### src/rtl/egg_timer_countdown.sv
// Purpose: egg-timer countdown core; holds remaining seconds, decrements once per second, raises expiry and a buzzer square wave.
// Latency: every button pulse takes effect on the next clock edge; all outputs come straight from registers.
// Backpressure: none; a pulse is accepted on any cycle, and a lower-priority pulse in the same cycle is dropped (except add on a tick).
module egg_timer_countdown #(
    parameter int unsigned TICKS_PER_SECOND  = 100000000,
    parameter int unsigned ADD_STEP          = 30,
    parameter int unsigned MAX_SECONDS       = 9999,
    parameter int unsigned ALARM_HALF_PERIOD = 50000000
) (
    input  logic        clk,
    input  logic        rst,
    input  logic        start_stop_pulse,
    input  logic        add_pulse,
    input  logic        clear_pulse,
    output logic [15:0] out_seconds,
    output logic        running,
    output logic        expired,
    output logic        alarm
);

    localparam int PW = (TICKS_PER_SECOND > 2) ? $clog2(TICKS_PER_SECOND) : 1;
    localparam int AW = (ALARM_HALF_PERIOD > 1) ? $clog2(ALARM_HALF_PERIOD) : 1;

    localparam logic [PW-1:0] PRESC_LAST = PW'(TICKS_PER_SECOND - 1);
    localparam logic [AW-1:0] ALM_LAST   = AW'(ALARM_HALF_PERIOD - 1);
    localparam logic [16:0]   ADD_STEP_W = 17'(ADD_STEP);
    localparam logic [16:0]   MAX_W      = 17'(MAX_SECONDS);
    localparam logic [15:0]   MAX_SEC16  = 16'(MAX_SECONDS);

    localparam logic [1:0] S_IDLE    = 2'd0;
    localparam logic [1:0] S_RUNNING = 2'd1;
    localparam logic [1:0] S_PAUSED  = 2'd2;
    localparam logic [1:0] S_EXPIRED = 2'd3;

    logic [1:0]    state_q, state_d;
    logic [15:0]   sec_q, sec_d;
    logic [PW-1:0] presc_q, presc_d;
    logic [AW-1:0] alm_cnt_q, alm_cnt_d;
    logic          alarm_q, alarm_d;

    logic          tick;
    logic [16:0]   add_sum;
    logic [15:0]   add_sat;

    // One-second tick and the saturating add; the add folds in the tick's decrement
    // so an add landing on a tick yields min(sec - 1 + step, max).
    always_comb begin
        tick    = (state_q == S_RUNNING) && (presc_q == PRESC_LAST);
        add_sum = {1'b0, sec_q} + ADD_STEP_W - {16'd0, tick};
        add_sat = (add_sum > MAX_W) ? MAX_SEC16 : add_sum[15:0];
    end

    // Next-state: clear beats start/stop beats add; prescaler advances only while running.
    always_comb begin
        state_d   = state_q;
        sec_d     = sec_q;
        presc_d   = presc_q;
        alm_cnt_d = alm_cnt_q;
        alarm_d   = alarm_q;

        if (clear_pulse) begin
            state_d   = S_IDLE;
            sec_d     = 16'd0;
            presc_d   = '0;
            alm_cnt_d = '0;
            alarm_d   = 1'b0;
        end else if (start_stop_pulse) begin
            case (state_q)
                S_IDLE: begin
                    if (sec_q != 16'd0) begin
                        state_d = S_RUNNING;
                        presc_d = '0;
                    end
                end
                // Pause holds the prescaler, even at its last count, so a pause
                // on the tick cycle defers that decrement to the first resumed cycle.
                S_RUNNING: state_d = S_PAUSED;
                S_PAUSED:  state_d = S_RUNNING;
                default: begin
                    state_d   = S_IDLE;
                    alarm_d   = 1'b0;
                    alm_cnt_d = '0;
                end
            endcase
        end else begin
            case (state_q)
                S_IDLE, S_PAUSED: begin
                    if (add_pulse) begin
                        sec_d = add_sat;
                    end
                end
                S_RUNNING: begin
                    presc_d = tick ? '0 : presc_q + PW'(1);
                    if (add_pulse) begin
                        // Covers the tick case too, including rescue from the last second.
                        sec_d = add_sat;
                    end else if (tick) begin
                        sec_d = sec_q - 16'd1;
                        if (sec_q == 16'd1) begin
                            state_d   = S_EXPIRED;
                            alm_cnt_d = '0;
                            alarm_d   = 1'b1;
                        end
                    end
                end
                default: begin
                    if (alm_cnt_q == ALM_LAST) begin
                        alm_cnt_d = '0;
                        alarm_d   = ~alarm_q;
                    end else begin
                        alm_cnt_d = alm_cnt_q + AW'(1);
                    end
                end
            endcase
        end
    end

    // State and datapath registers with asynchronous reset to idle/zero.
    always_ff @(posedge clk or posedge rst) begin
        if (rst) begin
            state_q   <= S_IDLE;
            sec_q     <= 16'd0;
            presc_q   <= '0;
            alm_cnt_q <= '0;
            alarm_q   <= 1'b0;
        end else begin
            state_q   <= state_d;
            sec_q     <= sec_d;
            presc_q   <= presc_d;
            alm_cnt_q <= alm_cnt_d;
            alarm_q   <= alarm_d;
        end
    end

    assign out_seconds = sec_q;
    assign running     = (state_q == S_RUNNING);
    assign expired     = (state_q == S_EXPIRED);
    assign alarm       = alarm_q;

endmodule

### config.mk
export PLATFORM = asap7
export DESIGN_NAME = egg_timer_countdown
export DESIGN_NICKNAME = d
export VERILOG_FILES = /design/src/rtl/egg_timer_countdown.sv
export SDC_FILE = /design/constraint.sdc
export NUM_CORES = 1
export LEC_CHECK = 0
export ABC_AREA = 1
export ABC_CLOCK_PERIOD_IN_PS = 590
export BUFFER_PORTS_ARGS = -buffer_cell BUFx4_ASAP7_75t_R
export CORE_MARGIN = 1
export CORE_UTILIZATION = 60
export CORNER = BC
export CTS_BUF_LIST = BUFx8_ASAP7_75t_R
export CTS_CLUSTER_SIZE = 24
export DETAILED_ROUTE_END_ITERATION = 8
export PLACE_DENSITY = 0.8
export SKIP_LAST_GASP = 1
export SYNTH_ARGS = -nofsm -noshare
export SYNTH_HDL_FRONTEND = slang
export SYNTH_SLANG_ARGS = --single-unit
### constraint.sdc
# times in ps, capacitances in fF
create_clock -name clk -period 590 [get_ports clk]
set_input_delay 29.5 -clock clk [delete_from_list [all_inputs] [get_ports clk]]
set_output_delay 29.5 -clock clk [all_outputs]
set_load 1 [all_outputs]
==> results.json, run 1 <==
{
  "drc_errors": 0,
  "grt_pass1_wl_um": 2610,
  "die_x_um": 13.8,
  "timing.final.ws_setup_ps": 202,
  "fin_cells": 859,
  "synth_most_common_cell": "INVx1",
  "ant_nets": 0,
  "synth_seq_cells": 72,
  "cts.sinks": 72,
  "yosysWarnings": 1,
  "cp_cell_sequence": "INVx2, NOR2x2, NAND2x1, NOR2x1, NAND2x1, NOR2x1, NOR2x1, INVx2, AND2x2, NOR2x1, NOR2x1, INVx2, AO21x2, INVx2, AOI21x1, OA21x2",
  "routed-wl-m4_um": 138,
  "synth_cell_types": 38,
  "port_buffers": 23,
  "dr.pass1.iters": 3,
  "cts_root_buf": "BUFx8",
  "drt-total-wl_um": 1580,
  "synthSimpleGateAreaFrac_pct": 33.7,
  "wl_per_cell_um": 1.84,
  "core.rowCount": 43,
  "crit_type": "flip-flop to flip-flop",
  "grt_pass1_vias": 5575,
  "finalSetupViolations": 0,
  "cpMostUsedCell": "NOR2x1",
  "rsz0062_at_grt": "false",
  "gp_congestion": 0.560,
  "cts_resized": 0,
  "synthTopCellsByCount": "104 x INVx1, 80 x NOR2x1, 72 x DFFASRHQNx1",
  "max_freq_mhz": 2580,
  "ctsHoldBuffers": 0,
  "grt_max_degree": 73,
  "dieHeight_um": 13.8,
  "route.m3.wl_um": 829,
  "crit_buf_inv": 4,
  "end_kind": "flip-flop",
  "initialDrtViolationCount": 85,
  "setup_tns_ps": 0,
  "synthXorXnorAreaFrac_pct": 5.39,
  "clock-skew-final_ps": 3.50,
  "seq_area_frac_synth_pct": 32.8,
  "core_um2": 136,
  "clock_latency_ps": 42,
  "slowest_delay_ps": 59,
  "highest_layer": "M5",
  "gr-total-overflow": 0,
  "area_delta_synth_final_pct": 10.4,
  "hold_viol": 0,
  "num_antenna_cells": 0,
  "dp.cells": 843,
  "synth_comb_area_leader": "simple AND/OR/NAND/NOR gates",
  "cts_tree": "built",
  "vias_per_cell": 7.19,
  "track_usage_pct": 10.4,
  "clock_path_buffers": 2,
  "crit_arrival_ps": 416,
  "powerDensity_nw_per_um2": 7590,
  "post-route-min-period_ps": 388,
  "nNetsFinal": 773,
  "utilization_pct": 67.6,
  "htreeDepth": 3,
  "numCtsBuffers": 9,
  "clk_pin_slew_ps": 13,
  "yosys-top-cells-area": "DFFASRHQNx1 33%, NOR2x1 8.4%, AND3x1 6.9%",
  "synthAdderAreaFrac_pct": 0,
  "dp_slack_ps": 210,
  "drt-m2-wl_um": 592,
  "start_kind": "flip-flop",
  "cts_setup_buffers": 0,
  "crit_slowest_cell": "DFFASRHQNx1",
  "async_reset_ff_share_pct": 100,
  "yosys.area.top_type_share_pct": 32.8,
  "dpl.hpwl_um": 1200,
  "die_area_um2": 190,
  "critical-path-top-delay-family": "simple AND/OR/NAND/NOR gates",
  "drive_gt1_share_pct": 21.2,
  "avgSynthCellArea_um2": 0.122,
  "synth-compound-area-share_pct": 19.5,
  "hold_class": "primary input to flip-flop",
  "synth_top_cell_by_area": "DFFASRHQNx1",
  "critPathMaxFanout": 20,
  "synth_ff_type": "DFFASRHQNx1",
  "relSlewSlack_pct": 23.6,
  "io_pins": 24,
  "required_ps": 618,
  "synthCells": 681,
  "leakage_uw": 0.0472,
  "ir_drop_mv": 4.21,
  "period_share_pct": 65.8,
  "drv_slew": 0,
  "via_count": 6174,
  "run_status": "complete, no violations",
  "max_slew.worst_pin.slew_ps": 245,
  "synth_area_um2": 83.3,
  "cap_violations": 0,
  "initial_core_util_pct": 61.2,
  "holdWs_ps": 28.4
}
[final timing paths]
check	cells after the start	slack [ps]	endpoint	start
min in group asynchronous	2	44	presc_q[25]	rst
max	16	202	alm_cnt_q[9]	state_q[1]
min reg2reg	1	46	presc_q[7]	presc_q[7]
min	4	28	out_seconds[5]	clear_pulse
max in group asynchronous	2	500	out_seconds[11]	rst
max reg2reg	16	202	alm_cnt_q[9]	state_q[1]
[flip-flops by register name, indices dropped and copies added (netlist names)]
register,flops
alarm,1
alm_cnt_q,26
out_seconds,16
presc_q,27
state_q,2
[cells in the final DEF, fill, tap and decap left out, drive strengths merged]
| cell | instances |
|---|---|
| AO32 | 1 |
| NOR3 | 8 |
| AND4 | 5 |
| OR4 | 12 |
| INV | 124 |
| OR5 | 6 |
| BUF | 34 |
| AO221 | 2 |
| OAI22 | 1 |
| NOR2 | 86 |
| OA21 | 24 |
| AOI21 | 24 |
| AND5 | 5 |
| XNOR2 | 5 |
| OA211 | 4 |
| NAND2 | 61 |
| AND3 | 66 |
| AOI221 | 2 |
| AOI211 | 3 |
| NAND3 | 5 |
| TIEHI | 72 |
| OAI21 | 36 |
| AO21 | 55 |
| AND2 | 37 |
| DFFASRHQN | 72 |
| XOR2 | 23 |
[routing by layer]
metal	global-route usage, %	vias up
M1	-	2325
M2	23.7	3467
M3	22.2	349
M4	2.42	33
M5	1.95	0
M6	0	0
M7	0	-
[power breakdown]
| group | internal (µW) | switching (µW) |
|---|---|---|
| registers | 134 | 31.7 |
| clock network | 88.0 | 71.9 |
| logic | 163 | 209 |
[cell families (layout without fill, tap and decap cells)]
logic type / after synthesis / in the layout
AND/OR/NAND/NOR: 291 / 291
other: 1 / 72
flip-flops: 72 / 72
buffers and inverters: 137 / 158
XOR/XNOR: 28 / 28
AO/OA/AOI/OAI: 152 / 152
[cell type report]
type	count	area, µm²
sequential	72	27.3
clock buffer	11	1.92
tie	72	3.15
timing repair buffer	23	2.35
fill	704	44.1
multi-input combinational	471	48.8
clock inverter	5	0.365
inverter	119	5.55
tap	86	2.51
[tightest hold or removal path: cells and delay by family]
kind	cells	cell delay, ps
AOI/OAI and AO/OA	2	19
buffers and inverters	1	19
and+or+nand+nor	1	12
[metrics by stage]
stage          instance area [µm²]  total power [µW]
4_1_cts                       91.9               698
3_3_place_gp                  89.6               536
3_5_place_dp                  89.6               538
6_report                      91.9               698
5_1_grt                       91.9               723
2_1_floorplan                 86.4               497
Note: power is estimated with default switching activity, not from simulation.
==> inputs of run 2 (changes only) <==
--- a/config.mk
+++ b/config.mk
@@ -5,11 +5,11 @@
 export SDC_FILE = /design/constraint.sdc
 export NUM_CORES = 1
 export LEC_CHECK = 0
-export ABC_AREA = 1
-export ABC_CLOCK_PERIOD_IN_PS = 590
+export ABC_AREA = 0
+export ABC_CLOCK_PERIOD_IN_PS = 325
 export BUFFER_PORTS_ARGS = -buffer_cell BUFx4_ASAP7_75t_R
 export CORE_MARGIN = 1
-export CORE_UTILIZATION = 60
+export CORE_UTILIZATION = 57
 export CORNER = BC
 export CTS_BUF_LIST = BUFx8_ASAP7_75t_R
 export CTS_CLUSTER_SIZE = 24
==> constraint.sdc (replaced) <==
# times in ps, capacitances in fF
create_clock -name clk -period 325 [get_ports clk]
set_input_delay 16.25 -clock clk [delete_from_list [all_inputs] [get_ports clk]]
set_output_delay 16.25 -clock clk [all_outputs]
set_load 1 [all_outputs]
==> run 2 against run 1 <==
Effect of this change: power is 100% higher; register-to-register slack got worse by 200 ps; clock skew fell by 0.53 ps; cell count fell by 9.1%; critical path depth shrank 6; sequential share of layout area increased by 1.3 points; fmax rose by 20%; die area shrank 5.8%.
==> results.json, run 2 <==
{
  "synth_ff_type": "DFFASRHQNx1",
  "clockPowerShare_pct": 20.6,
  "via_count": 5746,
  "synthTopCellsByCount": "72 x DFFASRHQNx1, 49 x INVx1, 46 x AND3x1",
  "synth_area_um2": 73.8,
  "area_delta_synth_final_pct": 19.2,
  "async_reset_ff_share_pct": 100,
  "hold_viol": 0,
  "start_kind": "flip-flop",
  "synth_top_cell_by_area": "DFFASRHQNx1",
  "crit_start": "out_seconds[9]",
  "cts_root_buf": "BUFx8",
  "end_kind": "flip-flop",
  "die_x_um": 13.4,
  "yosysWarnings": 1,
  "whs_path_depth": 3,
  "holdWs_ps": 6.31,
  "run_status": "complete, no violations",
  "fin_cells": 781,
  "seqPwrFrac_pct": 19.2,
  "gr-total-overflow": 0,
  "avgSynthCellArea_um2": 0.133,
  "routed-wl-m4_um": 192,
  "use_m3_pct": 22.3,
  "setup_tns_ps": 0,
  "crit_type": "flip-flop to flip-flop",
  "top_register": "presc_q",
  "core.rowCount": 41,
  "clk_pin_slew_ps": 14,
  "nNetsFinal": 699,
  "dp.cells": 756,
  "yosys.area.top_type_share_pct": 37.0,
  "cap_violations": 0,
  "drt-m2-wl_um": 552,
  "htreeDepth": 3,
  "grt_pass1_wl_um": 2540,
  "die_area_um2": 179,
  "drt-total-wl_um": 1580,
  "max_freq_mhz": 3100,
  "rr_startpoint": "out_seconds[9]",
  "drive_gt1_share_pct": 32.9,
  "p_sw_uw": 600,
  "grt.busiest_layer": "M2",
  "crit_slowest_cell": "OR5x2",
  "reg2reg_slack_ps": 2,
  "clock_latency_ps": 42,
  "reg2reg_depth": 10,
  "initial_core_util_pct": 58.8,
  "synth_most_common_cell": "DFFASRHQNx1",
  "utilization_pct": 70.1,
  "drv_slew": 0,
  "period_share_pct": 99.4,
  "p_sw_share_pct": 42.4,
  "synthCells": 554,
  "cts.sinks": 72,
  "dpl.hpwl_um": 1170,
  "use_m4_pct": 2.70,
  "endpoint": "alm_cnt_q[11]",
  "leakage_uw": 0.0497,
  "crit_arrival_ps": 351,
  "num_antenna_cells": 0,
  "grt_use_m2_pct": 26.0,
  "wl_per_cell_um": 2.02,
  "vias_per_cell": 7.36,
  "port_buffers": 23,
  "r2r-end": "alm_cnt_q[11]",
  "internal-power_uw": 817,
  "relSlewSlack_pct": 22.1,
  "design_area_um2": 88.0,
  "finalSetupViolations": 0,
  "io_pins": 24,
  "max_slew.worst_pin.slew_ps": 249,
  "dr.pass1.iters": 4,
  "powerDensity_nw_per_um2": 16100,
  "core_um2": 126,
  "cts_tree": "built",
  "seq_area_frac_synth_pct": 37.0,
  "dieHeight_um": 13.4,
  "synth_cell_types": 42,
  "placed_area_um2": 84.2,
  "drc_errors": 0,
  "pwr-share-comb_pct": 60.2,
  "critPathMaxFanout": 8,
  "ant_nets": 0,
  "hold_class": "primary input to flip-flop",
  "clock_path_buffers": 2,
  "rsz0062_at_grt": "true",
  "final_cell_mix": "72 x DFFASRHQNx1, 72 x TIEHIx1, 65 x BUFx3",
  "numCtsBuffers": 9,
  "required_ps": 353,
  "clock-skew-final_ps": 2.97,
  "post-route-min-period_ps": 323,
  "largest_register_ffs": 27,
  "synth_seq_cells": 72,
  "route.m3.wl_um": 802,
  "slowest_delay_ps": 48,
  "initialDrtViolationCount": 143,
  "grt_pass1_vias": 5264,
  "yosys-top-cells-area": "DFFASRHQNx1 37%, AND3x1 5.5%, OAI21x1 4.6%",
  "grt_max_degree": 73,
  "track_usage_pct": 11.0,
  "ir_drop_mv": 6.16,
  "gp_congestion": 0.591,
  "cp_cell_sequence": "AND4x2, AND3x1, AND5x1, NAND3x1, AO211x2, OR5x2, BUFx3, OR3x1, XOR2x2, AND2x2"
}
==> run 2: how the worst min path moves through the flow <==
stage	from	end
global route	start_stop_pulse	state_q[0]
CTS	start_stop_pulse	state_q[0]
floorplan	clear_pulse	state_q[0]
detailed placement	alm_cnt_q[20]	alm_cnt_q[20]
finish	start_stop_pulse	state_q[0]
global placement	alm_cnt_q[20]	alm_cnt_q[20]
==> run 2: power groups by stage <==
stage	logic [µW]	registers, µW	clock network (µW)
global route	882	273	308
detailed placement	809	276	0
CTS	818	271	295
finish	853	272	293
global placement	801	275	0
floorplan	681	273	0
==> run 2: worst max-delay path: cells and delay by family, from the launching register on <==
family	cells	cell delay, ps
buffers and inverters	1	23
AOI/OAI and AO/OA	1	20
and+or+nand+nor	7	191
xor gates and xnor gates	1	27
DFF	1	44
==> run 2: through the flow <==
stage	total power [µW]	worst slack [ps]
final	1420	1.92
after global routing	1460	-1.21
after CTS	1380	2.06
after detailed placement	1080	-0.350
after global placement	1080	4.22
after floorplan	954	-5.50
==> run 2: layer usage <==
layer  vias up  share of wire [%]
M7           -                  0
M6           0                  0
M5           0                2.0
M4          31                 12
M3         437                 51
M2        3139                 35
M1        2139                  -
==> run 2: what timing repair did <==
item / 4_1_cts / 5_1_grt
hold buffers: 1 / 0
resized for setup: 2 / 3
hold endpoints to repair: 1 / 0
setup endpoints to repair: 6 / 8
cloned: 0 / 0
setup buffers: 1 / 7
pin swaps: 0 / 4
==> run 2: final cells by class <==
type / count / area (µm²)
Tie cell: 72 / 3.15
Inverter: 50 / 2.23
Sequential cell: 72 / 27.3
Clock inverter: 7 / 1.34
Fill cell: 660 / 37.6
Tap cell: 82 / 2.39
Clock buffer: 9 / 1.57
Multi-Input combinational cell: 396 / 41.3
Timing Repair Buffer: 93 / 8.66
==> run 2: logic make-up after synthesis <==
| group | count (synthesis) | synth area share [%] |
|---|---|---|
| xor gates and xnor gates | 31 | 6.80 |
| and+or+nand+nor | 253 | 31.9 |
| DFF | 72 | 37.0 |
| other | 1 | 0.0593 |
| AOI/OAI and AO/OA | 112 | 17.3 |
| buffers and inverters | 85 | 7.03 |
